<file path="src/rtl/deser_pkg.sv">
// ============================================================================
// Module      : deser_pkg
// Description : Shared word/queue constants and FSM state type for the
//               deserializer datapath.
// Revision    : 1.0 - initial release
// ============================================================================
`default_nettype none

package deser_pkg;

    localparam int WORD_W      = 8;
    localparam int QUEUE_DEPTH = 8;

    typedef enum logic [1:0] {
        RX   = 2'd0,
        WAIT = 2'd1,
        PUSH = 2'd2
    } deser_state_t;

endpackage

`default_nettype wire

</file>
<file path="src/rtl/deserializer.sv">
// ============================================================================
// Module      : deserializer
// Description : Serial-to-parallel front end. Assembles MSB-first words and
//               pushes each into the downstream byte queue.
// Revision    : 1.0 - initial release
// ============================================================================
`default_nettype none

module deserializer
    import deser_pkg::*;
#(
    parameter int WIDTH = WORD_W,
    parameter int DEPTH = QUEUE_DEPTH
) (
    input  logic             clock_10k,
    input  logic             reset,
    input  logic             data_in,
    input  logic             write_in,
    input  logic [3:0]       queue_len_in,
    output logic [WIDTH-1:0] data_out,
    output logic             enq_out,
    output logic             status_out,
    output logic             err_out
);

    localparam int CNT_W = $clog2(WIDTH);
    localparam logic [CNT_W-1:0] c_LAST_BIT = CNT_W'(WIDTH - 1);
    localparam logic [3:0]       c_DEPTH    = 4'(DEPTH);

    deser_state_t     r_state;
    logic [WIDTH-1:0] r_shreg;
    logic [CNT_W-1:0] r_cnt;
    logic [WIDTH-1:0] r_data;
    logic             r_enq;
    logic             r_status;
    logic             r_err;

    logic [WIDTH-1:0] w_shifted;

    assign w_shifted = {r_shreg[WIDTH-2:0], data_in};

    always_ff @(posedge clock_10k) begin
        if (reset) begin
            r_state  <= RX;
            r_shreg  <= '0;
            r_cnt    <= '0;
            r_data   <= '0;
            r_enq    <= 1'b0;
            r_status <= 1'b1;
            r_err    <= 1'b0;
        end else begin
            // Bits offered while a word is still waiting to leave are dropped.
            r_err <= write_in && (r_state != RX);
            case (r_state)
                RX: begin
                    if (write_in) begin
                        r_shreg <= w_shifted;
                        r_cnt   <= r_cnt + 1'b1;
                        if (r_cnt == c_LAST_BIT) begin
                            r_data   <= w_shifted;
                            r_status <= 1'b0;
                            r_state  <= WAIT;
                        end
                    end
                end
                WAIT: begin
                    if (queue_len_in < c_DEPTH) begin
                        r_enq   <= 1'b1;
                        r_state <= PUSH;
                    end
                end
                PUSH: begin
                    r_enq    <= 1'b0;
                    r_status <= 1'b1;
                    r_state  <= RX;
                end
                default: begin
                    r_enq    <= 1'b0;
                    r_status <= 1'b1;
                    r_state  <= RX;
                end
            endcase
        end
    end

    assign data_out   = r_data;
    assign enq_out    = r_enq;
    assign status_out = r_status;
    assign err_out    = r_err;

endmodule

`default_nettype wire

</file>
<file path="config.mk">
export PLATFORM = ihp-sg13g2
export DESIGN_NAME = deserializer
export DESIGN_NICKNAME = d
export VERILOG_FILES = /design/src/rtl/deser_pkg.sv /design/src/rtl/deserializer.sv
export SDC_FILE = /design/constraint.sdc
export NUM_CORES = 1
export LEC_CHECK = 0
export ABC_AREA = 1
export BUFFER_PORTS_ARGS = -buffer_cell sg13g2_buf_4
export CAP_MARGIN = 10
export CORE_AREA = 22 22 85 88
export DETAILED_ROUTE_END_ITERATION = 6
export DIE_AREA = 0 0 107 110
export HOLD_SLACK_MARGIN = 0.05
export PLACE_DENSITY = 0.73
export SETUP_SLACK_MARGIN = 0.5
export SLEW_MARGIN = 25
export SYNTH_ARGS = -nofsm -noshare
export SYNTH_HDL_FRONTEND = slang
export SYNTH_SLANG_ARGS = --single-unit
</file>
<file path="constraint.sdc">
create_clock -name clock_10k -period 0.8 [get_ports clock_10k]
set_input_delay 0.16 -clock clock_10k [delete_from_list [all_inputs] [get_ports clock_10k]]
set_output_delay 0.16 -clock clock_10k [all_outputs]
set_load 0.005 [all_outputs]
</file>
==> results of run 1 <==
[sequential cells by signal, summed over array words and instances (netlist names)]
register / flops
r_shreg: 7
data_out: 8
r_cnt: 3
err_out: 1
r_state: 2
status_out: 1
enq_out: 1
[through the flow]
| step | utilization [%] | setup WS (ns) | hold WS (ns) | TNS (ns) |
|---|---|---|---|---|
| 6_report | 71.6 | -0.0589 | 0.116 | -0.162 |
| 5_1_grt | 71.6 | -0.101 | 0.0832 | -0.947 |
| 4_1_cts | 66.2 | -0.00889 | 0.103 | -0.0157 |
| 3_5_place_dp | 56.1 | -0.0700 | 0.287 | -0.477 |
| 3_3_place_gp | 56.1 | -0.0509 | 0.283 | -0.310 |
| 2_1_floorplan | - | 0.0250 | 0.213 | 0 |
[how the worst max path moves through the flow]
stage | startpoint | endpoint | slack (ns) | cells past startpoint
finish | r_state[1]$_SDFFE_PP0P_ | r_shreg[2]$_SDFFE_PP0P_ | -0.06 | 7
global route | r_state[1]$_SDFFE_PP0P_ | r_shreg[2]$_SDFFE_PP0P_ | -0.10 | 7
CTS | r_state[1]$_SDFFE_PP0P_ | r_cnt[2]$_SDFFE_PP0P_ | -0.009 | 4
detailed placement | write_in | r_cnt[2]$_SDFFE_PP0P_ | -0.07 | 6
global placement | write_in | data_out[1]$_SDFFE_PP0P_ | -0.05 | 6
floorplan | r_state[1]$_SDFFE_PP0P_ | data_out[4]$_SDFFE_PP0P_ | 0.03 | 4
[synth_stat cells (all sizes together)]
| cell | instances | area [sq um] |
|---|---|---|
| nand2 | 25 | 189 |
| dfrbpq | 23 | 1130 |
| a21oi | 16 | 145 |
| nor2 | 9 | 65.3 |
| nand3 | 8 | 72.6 |
| inv | 7 | 45.4 |
| nand2b | 3 | 27.2 |
| nor3 | 3 | 34.5 |
| o21ai | 3 | 27.2 |
| buf | 2 | 30.8 |
| nand4 | 2 | 21.8 |
| nand3b | 1 | 12.7 |
| nor2b | 1 | 12.7 |
| tiehi | 1 | 7.26 |
[layer usage]
layer	part of all wire (%)	track usage, %
Metal5	0	0
Metal4	4.3	0.123
Metal3	37	5.89
Metal2	58	11.7
[worst reg2reg max path: stages, from the launching register on]
cell and delay [ns]:
dfrbpq_2 0.21, buf_8 0.08, nor2_2 0.06, nand2_2 0.08
buf_1 0.09, buf_1 0.08, o21ai_1 0.11, a21oi_1 0.06
[layout by cell type (no fill, tap or decap), types with 4 or more instances in the layout]
| cell | synthesis | layout |
|---|---|---|
| buf_1 | 1 | 26 |
| tiehi | 1 | 23 |
| buf_8 | 1 | 18 |
| nand2_2 | 2 | 15 |
| dfrbpq_2 | 0 | 14 |
| buf_2 | 0 | 13 |
| nand2_1 | 23 | 10 |
| a21oi_2 | 0 | 9 |
| dfrbpq_1 | 23 | 9 |
| nand3_1 | 8 | 8 |
| a21oi_1 | 16 | 7 |
| nor2_2 | 0 | 6 |
| inv_1 | 5 | 5 |
| buf_4 | 0 | 4 |
[final cells by class]
cell class	count	share of cell area, %
flip-flops and latches	23	39.8
clock inverters	1	0.188
repair buffers	54	25.2
tie cells	23	5.77
multi-input cells	71	25.3
clock buffers	7	2.07
inverters	7	1.63
[cells by family (layout without fill, tap and decap cells)]
group,after synthesis,in the layout,synth area share (%)
simple gates,52,52,24.0
flops,23,23,62.0
compound gates,19,19,9.48
other cells,1,23,0.399
buf+inv,9,69,4.19
[power breakdown]
group | internal, W | switching [W]
clock | 0.000157 | 0.000247
sequential | 0.00156 | 0.00000908
combinational | 0.0000543 | 0.0000720
total | 0.00177 | 0.000328
[repair_timing]
action	in CTS	in global routing
hold buffers	0	0
pin swaps	7	15
gates resized for setup	36	32
setup buffers	20	7
endpoints found under the setup margin	34	34
==> out/qor.csv, run 1 <==
stage,metric,value,unit
outcome,status,"complete, but fails checks",
outcome,violations,negative setup slack,
worst_setup_path,cp-end-kind,register,
place,place.gp.congestion,0.480,
floorplan,design.core.area,4040,sq um
worst_setup_path,cp_cell_sequence,"buf_8, nor2_2, nand2_2, buf_1, buf_1, o21ai_1, a21oi_1",
sta,drv_fanout,0,
finish,nFillCells,182,
floorplan,io_pins,19,
clock_network,cts.sinks,23,
power_and_ir_drop,power,0.00210,W
sta,post-route-period-util,107,%
drt,wire_per_inst,20.8,microns
worst_setup_path,worst-r2r-cell-count,7,
job,drv_cap,0,
clock_network,clock-root-buffer,buf_2,
sta,rsz0062_at_grt,true,
clock_network,clk_path_buf_depth,2,
finish,fin_nets,193,
yosys,yosysWarnings,1,
worst_setup_path,critPathRequiredTime,0.90,ns
floorplan,dieWidth,107,microns
floorplan,die_area,11800,sq um
sta,max_freq,1160,MHz
global_route,grt_max_degree,9,
sta,finClkSkew,0.0142,ns
drt,ant_nets,0,
clock_network,path_clk_slew,0.08,ns
worst_setup_path,cp_common_cell,buf_1,
sta,tightestPinTransition,0.241,ns
sta,slew_violations,0,
power_and_ir_drop,powerDensity,725,nW/um^2
place,dp.cells,151,
drt,wl_metal4,166,microns
finish,multiInputGateArea,733,sq um
power_and_ir_drop,peakVddDrop,4860,uV
global_route,grt_first_pass_wirelength,5310,microns
place,placed_area,2270,sq um
global_route,grtUsageTotal,4.26,%
sta,setup_viol,11,
floorplan,start_util,45.0,%
drt,first_pass_iters,4,
worst_setup_path,startpoint_type,register,
clock_network,cts_buffers,5,
sta,fin_crit,0.859,ns
worst_setup_path,timing.rr.end,r_shreg[2]$_SDFFE_PP0P_,
worst_setup_path,slowest_stage,dfrbpq_2,
finish,diodes,0,
worst_hold_path,holdCritStartpoint,reset,
floorplan,num_rows,17,
place,dp.final_hpwl,2240,microns
drt,wl,3880,microns
yosys,synth_seq_cells,23,
clock_network,cts_htree_levels,2,
global_route,grt_overflow,0,
worst_setup_path,cp_num_buf_inv,3,
power_and_ir_drop,leakage,95.9,nW
yosys,ys_seq_area_share,62.0,%
yosys,synth.cell_area,1820,sq um
yosys,syn_area_per_cell,17.5,sq um
drt,viasPerCell,5.25,
drt,metal2_length,2260,microns
sta,fin_ws,-0.0589,ns
worst_hold_path,min_to,r_shreg[1]$_SDFFE_PP0P_,
worst_setup_path,arrival,0.96,ns
worst_setup_path,cp_max_fo,3,
finish,fin_cells,186,
floorplan,die_y,110,microns
worst_setup_path,r2r_setup_slack,-0.06,ns
floorplan,nWellTaps,0,
worst_setup_path,worstReg2RegStart,r_state[1]$_SDFFE_PP0P_,
finish,postLayoutCellArea,2890,sq um
worst_setup_path,crit_family,buffers and inverters,
drt,metal3WireLength,1450,microns
finish,seq_area,1150,sq um
clock_network,cts_tree,built,
global_route,grt_pass1_vias,878,
worst_hold_path,min_path_cells,2,
drt,drc,0,
place,port_buffers,15,
drt,num_vias,976,
finish,layout-drive-gt1-share,45.7,%
yosys,synthCells,104,
drt,drt-initial-drc-count,70,
yosys,synth.distinct_cells,19,
worst_hold_path,min_path_type,input pin to register,
sta,hold_violations,0,
sta,max_slew_margin,90.4,%
worst_setup_path,critical_path_class,register to register,
worst_setup_path,max_stage_delay,0.21,ns
global_route,antenna_found_initial,0,
clock_network,worst_skew_pair.late_latency,0.20,ns
finish,area_growth,59.2,%
Note: power is estimated with default switching activity, not from simulation.
==> run 2, diff against run 1 <==
PLACE_DENSITY = 0.7   (was 0.73)
clock period = 0.92 ns   (was 0.8 ns; I/O delays follow)
==> out/qor.csv, run 2 (synthesis results as in run 1) <==
stage,metric,value,unit,change
outcome,status,finished clean,,
power_and_ir_drop,peakVddDrop,3930,uV,-19%
floorplan,dieWidth,107,microns,unchanged
clock_network,clk_path_buf_depth,2,,unchanged
global_route,antenna_found_initial,0,,unchanged
place,placed_area,2270,sq um,+0.16%
worst_setup_path,r2r_setup_slack,0.11,ns,+0.16 ns
power_and_ir_drop,combPwrFrac,4.7,%,-1.3 points
power_and_ir_drop,p_int,0.00152,W,-14%
worst_hold_path,min_path_type,input pin to register,,
place,dp.final_hpwl,2210,microns,-1.4%
sta,finClkSkew,0.00826,ns,-0.00589 ns
drt,metal3WireLength,1350,microns,-6.4%
clock_network,cts_tree,built,,
global_route,grt_first_pass_wirelength,5330,microns,+0.41%
sta,fin_ws,0.105,ns,+0.164 ns
sta,max_slew_margin,93.5,%,+3.2 points
finish,area_growth,50.9,%,
sta,tightestPinTransition,0.162,ns,-0.0790 ns
power_and_ir_drop,pwr-share-clk,20.0,%,+0.7 points
sta,drv_fanout,0,,unchanged
finish,fin_nets,190,,-1.6%
floorplan,io_pins,19,,unchanged
power_and_ir_drop,leakage,99.2,nW,+3.4%
floorplan,design.core.area,4040,sq um,unchanged
job,drv_cap,0,,unchanged
clock_network,cts_htree_levels,2,,unchanged
power_and_ir_drop,switchingPower,0.000285,W,-13%
clock_network,holdBufCountCts,0,,unchanged
drt,top_layer,Metal4,,
global_route,grt_pass1_vias,955,,+8.8%
drt,wl_metal4,70,microns,-58%
worst_setup_path,startpoint_type,register,,
sta,hold_violations,0,,unchanged
sta,fin_setup_tns,0,ns,+0.162 ns
finish,diodes,0,,unchanged
drt,wire_per_inst,18.6,microns,-11%
worst_setup_path,critical_path_class,register to register,,
place,place.gp.congestion,0.483,,+0.62%
clock_network,path_clk_slew,0.07,ns,about the same
sta,slew_violations,0,,unchanged
floorplan,num_rows,17,,unchanged
drt,ant_nets,0,,unchanged
drt,metal2_length,1980,microns,-12%
place,pre_cts_ws,0.0112,ns,+0.0812 ns
finish,postLayoutCellArea,2740,sq um,-5.2%
global_route,grt_overflow,0,,unchanged
global_route,grt_max_degree,9,,unchanged
power_and_ir_drop,p_seq_share,75.4,%,+0.7 points
sta,fin_crit,0.815,ns,-0.0443 ns
drt,viasPerCell,5.02,,-4.4%
sta,post-route-period-util,88.5,%,-19 points
floorplan,die_y,110,microns,unchanged
floorplan,start_util,45.0,%,unchanged
drt,num_vias,918,,-5.9%
sta,max_freq,1230,MHz,+5.4%
worst_setup_path,critPathRequiredTime,1.02,ns,+0.12 ns
floorplan,nWellTaps,0,,unchanged
place,port_buffers,15,,unchanged
drt,first_pass_iters,4,,unchanged
clock_network,clock-root-buffer,buf_2,,
floorplan,die_area,11800,sq um,unchanged
finish,nFillCells,202,,+11%
drt,wl,3410,microns,-12%
finish,layout-drive-gt1-share,36.1,%,-9.6 points
power_and_ir_drop,powerDensity,659,nW/um^2,-9.0%
finish,layout_common_cells,"28 x buf_1, 23 x tiehi, 20 x nand2_1",,
global_route,grtUsageTotal,4.30,%,+0.045 points
finish,largest_register_ffs,8,,unchanged
drt,drc,0,,unchanged
finish,final_common_cell,buf_1,,
worst_setup_path,cp_max_fo,5,,+2
clock_network,worst_skew_pair.late_latency,0.21,ns,about the same
power_and_ir_drop,power,0.00181,W,-14%
power_and_ir_drop,p_sw_share,15.8,%,+0.11 points
clock_network,cts_buffers,5,,unchanged
clock_network,cts.sinks,23,,unchanged
worst_setup_path,cp-end-kind,register,,
finish,post-route-util,67.9,%,-3.7 points
sta,rsz0062_at_grt,true,,
drt,drt-initial-drc-count,70,,unchanged
sta,setup_viol,0,,-11
worst_setup_path,arrival,0.91,ns,-0.05 ns
run 2: cell count changes in the layout (fill, tap and decap cells not counted), moves of 5 or more:
cell / before / now
nand2_2: 15 / 5
a21oi_2: 9 / 4
a21oi_1: 7 / 12
nand2_1: 10 / 20
buf_8: 18 / 13
run 2: layer usage:
layer | GRT usage, % | vias to the layer above
Metal5 | 0 | -
Metal2 | 11.6 | 409
Metal4 | 0.163 | 0
Metal1 | - | 493
Metal3 | 6.11 | 16
run 2: repair_timing:
item / in CTS / in global routing
cloned: 0 / 0
endpoints found under the setup margin: 34 / 34
pin swaps: 8 / 2
setup buffers: 21 / 5
gates resized for setup: 33 / 11
run 2: per-stage QoR:
stage / instances / hold slack, ns
floorplan: 126 / 0.237
global placement: 149 / 0.283
detailed placement: 149 / 0.290
CTS: 178 / 0.121
global route: 183 / 0.109
finish: 183 / 0.128
run 2: critical path: stages, from the launching register on:
cell and delay (ns):
dfrbpq_2 0.21, nor3_2 0.14, buf_2 0.15, nand3_1 0.10
nand2_1 0.05, nor2_1 0.04
run 2: area by class of cell:
class	count	area (sq um)	area share, %
multi-input cells	71	670	24.4
clock inverters	1	5.44	0.198
tie cells	23	167	6.08
flip-flops and latches	23	1160	42.1
inverters	7	54.4	1.98
clock buffers	7	59.9	2.18
repair buffers	51	631	23.0
run 2: final timing paths:
kind / start / endpoint / cells after the start
worst max register to register: r_state[0]$_SDFFE_PP0P_ / r_cnt[1]$_SDFFE_PP0P_ / 5
worst min-delay path: reset / err_out$_SDFF_PP0_ / 2
worst min register to register: r_cnt[2]$_SDFFE_PP0P_ / r_cnt[2]$_SDFFE_PP0P_ / 2
worst max-delay path: r_state[0]$_SDFFE_PP0P_ / r_cnt[1]$_SDFFE_PP0P_ / 5
run 2: power groups by stage:
stage	sequential [W]	combinational [W]	clock (W)
after floorplan	0.00139	0.0000439	0
after global placement	0.00139	0.0000646	0
after detailed placement	0.00139	0.0000653	0
after CTS	0.00136	0.0000795	0.000368
after global routing	0.00136	0.0000936	0.000402
final	0.00136	0.0000844	0.000361
==> run 3, diff against run 2 <==
CORE_AREA = default   (was 22 22 85 88)
CORE_MARGIN = 22   (was default)
CORE_UTILIZATION = 45   (was default)
DIE_AREA = default   (was 0 0 107 110)
PLACE_DENSITY = 0.68   (was 0.7)
==> out/qor.csv, run 3 (synthesis results as in run 1) <==
stage,metric,value,unit,change
outcome,status,finished clean,,
finish,fin_cells,184,,+0.55%
global_route,antenna_found_initial,0,,unchanged
sta,hold_violations,0,,unchanged
power_and_ir_drop,switchingPower,0.000286,W,+0.21%
clock_network,cts_tree,built,,
place,pre_cts_ws,-0.0507,ns,-0.0619 ns
job,drv_cap,0,,unchanged
worst_setup_path,cp-end-kind,register,,
sta,fin_ws,0.0287,ns,-0.0767 ns
worst_setup_path,slowest_stage,dfrbpq_2,,
worst_hold_path,min_path_type,input pin to register,,
sta,fin_crit,0.891,ns,+0.0767 ns
power_and_ir_drop,p_sw_share,15.7,%,-0.019 points
clock_network,clk_path_buf_depth,2,,unchanged
global_route,grt_first_pass_wirelength,5540,microns,+4.1%
drt,metal2_length,2220,microns,+12%
clock_network,worst_skew_pair.late_latency,0.20,ns,about the same
finish,diodes,0,,unchanged
floorplan,nWellTaps,0,,unchanged
clock_network,cts_buffers,5,,unchanged
floorplan,num_rows,16,,-1
worst_setup_path,worstReg2RegStart,r_state[1]$_SDFFE_PP0P_,,
worst_hold_path,holdCritStartpoint,reset,,
drt,metal3WireLength,1350,microns,-0.15%
sta,max_slew_margin,93.7,%,+0.20 points
power_and_ir_drop,powerDensity,664,nW/um^2,+0.73%
worst_setup_path,critPathRequiredTime,1.00,ns,-0.02 ns
worst_setup_path,r2r_setup_slack,0.03,ns,-0.08 ns
global_route,grt_overflow,0,,unchanged
worst_setup_path,startpoint_type,register,,
sta,rsz0062_at_grt,true,,
drt,wire_per_inst,19.8,microns,+6.2%
finish,layout_common_cells,"25 x buf_1, 23 x tiehi, 21 x nand2_1",,
drt,num_vias,913,,-0.54%
floorplan,dieWidth,108,microns,+0.52%
drt,drt-initial-drc-count,50,,-29%
sta,post-route-period-util,96.9,%,+8.3 points
worst_setup_path,critical_path_class,register to register,,
clock_network,clock-root-buffer,buf_2,,
place,place.gp.congestion,0.489,,+1.2%
place,port_buffers,15,,unchanged
sta,drv_fanout,0,,unchanged
drt,wl_metal4,72,microns,+2.9%
global_route,grtUsageTotal,4.63,%,+0.32 points
power_and_ir_drop,p_int,0.00153,W,+0.36%
drt,drc,0,,unchanged
worst_setup_path,cp_cell_sequence,"nor3_2, buf_1, buf_2, nand2_2, buf_4, nand2_1, a21oi_2",,
floorplan,die_y,108,microns,-2.2%
floorplan,io_pins,19,,unchanged
sta,finClkSkew,0.00802,ns,-0.000238 ns
sta,tightestPinTransition,0.157,ns,-0.00506 ns
worst_setup_path,cp_max_fo,3,,-2
global_route,grt_pass1_vias,919,,-3.8%
finish,nFillCells,175,,-13%
power_and_ir_drop,leakage,88.6,nW,-11%
global_route,grt_max_degree,9,,unchanged
worst_setup_path,cp_num_buf_inv,3,,+2
floorplan,start_util,47.4,%,+2.4 points
finish,layout-drive-gt1-share,37.0,%,+0.89 points
power_and_ir_drop,peakVddDrop,4740,uV,+21%
worst_setup_path,arrival,0.97,ns,+0.06 ns
place,dp.final_hpwl,2240,microns,+1.6%
worst_setup_path,crit_family,buffers and inverters,,
finish,final_common_cell,buf_1,,
finish,largest_register_ffs,8,,unchanged
clock_network,path_clk_slew,0.08,ns,about the same
power_and_ir_drop,combPwrFrac,5.3,%,+0.6 points
finish,post-route-util,71.3,%,+3.4 points
worst_setup_path,crit_path_start,r_state[1]$_SDFFE_PP0P_,,
drt,wl,3640,microns,+6.8%
sta,setup_viol,0,,unchanged
sta,holdWs,0.142,ns,+0.0136 ns
floorplan,die_area,11600,sq um,-1.7%
sta,slew_violations,0,,unchanged
finish,area_growth,50.3,%,
place,dp.cells,147,,-1.3%
power_and_ir_drop,p_seq_share,75.0,%,-0.4 points
finish,fin_nets,191,,+0.53%
clock_network,cts_htree_levels,2,,unchanged
floorplan,design.core.area,3830,sq um,-5.2%
clock_network,cts.sinks,23,,unchanged
drt,first_pass_iters,5,,+1
clock_network,holdBufCountCts,0,,unchanged
sta,max_freq,1120,MHz,-8.6%
drt,ant_nets,0,,unchanged
power_and_ir_drop,pwr-share-clk,19.6,%,-0.4 points
drt,viasPerCell,4.96,,-1.1%
worst_setup_path,max_stage_delay,0.22,ns,about the same
## run 3: cell count changes in the layout (fill, tap and decap cells not counted)
| cell | previous run | this run |
|---|---|---|
| buf_8 | 13 | 11 |
| buf_1 | 28 | 25 |
| dfrbpq_1 | 7 | 8 |
| buf_2 | 12 | 16 |
| dfrbpq_2 | 16 | 15 |
| nor3_2 | 3 | 2 |
| buf_4 | 5 | 7 |
| a21oi_1 | 12 | 11 |
| a21oi_2 | 4 | 5 |
| nand2_2 | 5 | 4 |
| nor3_1 | 0 | 1 |
| nand2_1 | 20 | 21 |
## run 3: area by class of cell
| type | count | area (sq um) | share of cell area [%] |
|---|---|---|---|
| Inverter | 7 | 54.4 | 1.99 |
| Clock buffer | 7 | 59.9 | 2.19 |
| Sequential cell | 23 | 1150 | 42.2 |
| Tie cell | 23 | 167 | 6.11 |
| Timing Repair Buffer | 52 | 628 | 23.0 |
| Multi-Input combinational cell | 71 | 664 | 24.3 |
| Clock inverter | 1 | 5.44 | 0.199 |
## run 3: worst register-to-register path, stage by stage, from the launching register on
cell,delay (ns)
dfrbpq_2,0.22
nor3_2,0.12
buf_1,0.10
buf_2,0.08
nand2_2,0.06
buf_4,0.09
nand2_1,0.05
a21oi_2,0.06
## run 3: final timing paths
kind | to | cells after the start
min | err_out$_SDFF_PP0_ | 2
max reg2reg | data_out[6]$_SDFFE_PP0P_ | 7
max | data_out[6]$_SDFFE_PP0P_ | 7
min reg2reg | r_shreg[2]$_SDFFE_PP0P_ | 2
## run 3: metrics by stage
step | setup TNS (ns) | power, W | cell area [sq um]
after global placement | -0.00152 | 0.00145 | 2250
after detailed placement | -0.155 | 0.00145 | 2250
after floorplan | 0 | 0.00143 | 2000
after global routing | -0.00397 | 0.00186 | 2730
after CTS | 0 | 0.00180 | 2610
final | 0 | 0.00181 | 2730
## run 3: layer usage
layer   up-vias  GRT usage [%]  share of wire, %
Metal1      496              -                 -
Metal3       17           6.47                37
Metal5        -              0                 0
Metal4        0              0               2.0
Metal2      400           12.9                61
## run 3: timing repair
action                                  in CTS  in global routing
endpoints found under the hold margin        0                  0
endpoints found under the setup margin      34                 34
resized for setup                           23                 19
gates cloned                                 0                  0
setup buffers                               23                  6
pin swaps                                    9                  3
## run 3: power groups by stage
stage	Combinational (W)	Clock, W	Sequential, W
after floorplan	0.0000439	0	0.00139
after global placement	0.0000650	0	0.00139
after detailed placement	0.0000664	0	0.00139
after CTS	0.0000817	0.000358	0.00136
after global routing	0.000106	0.000399	0.00136
final	0.0000968	0.000356	0.00136
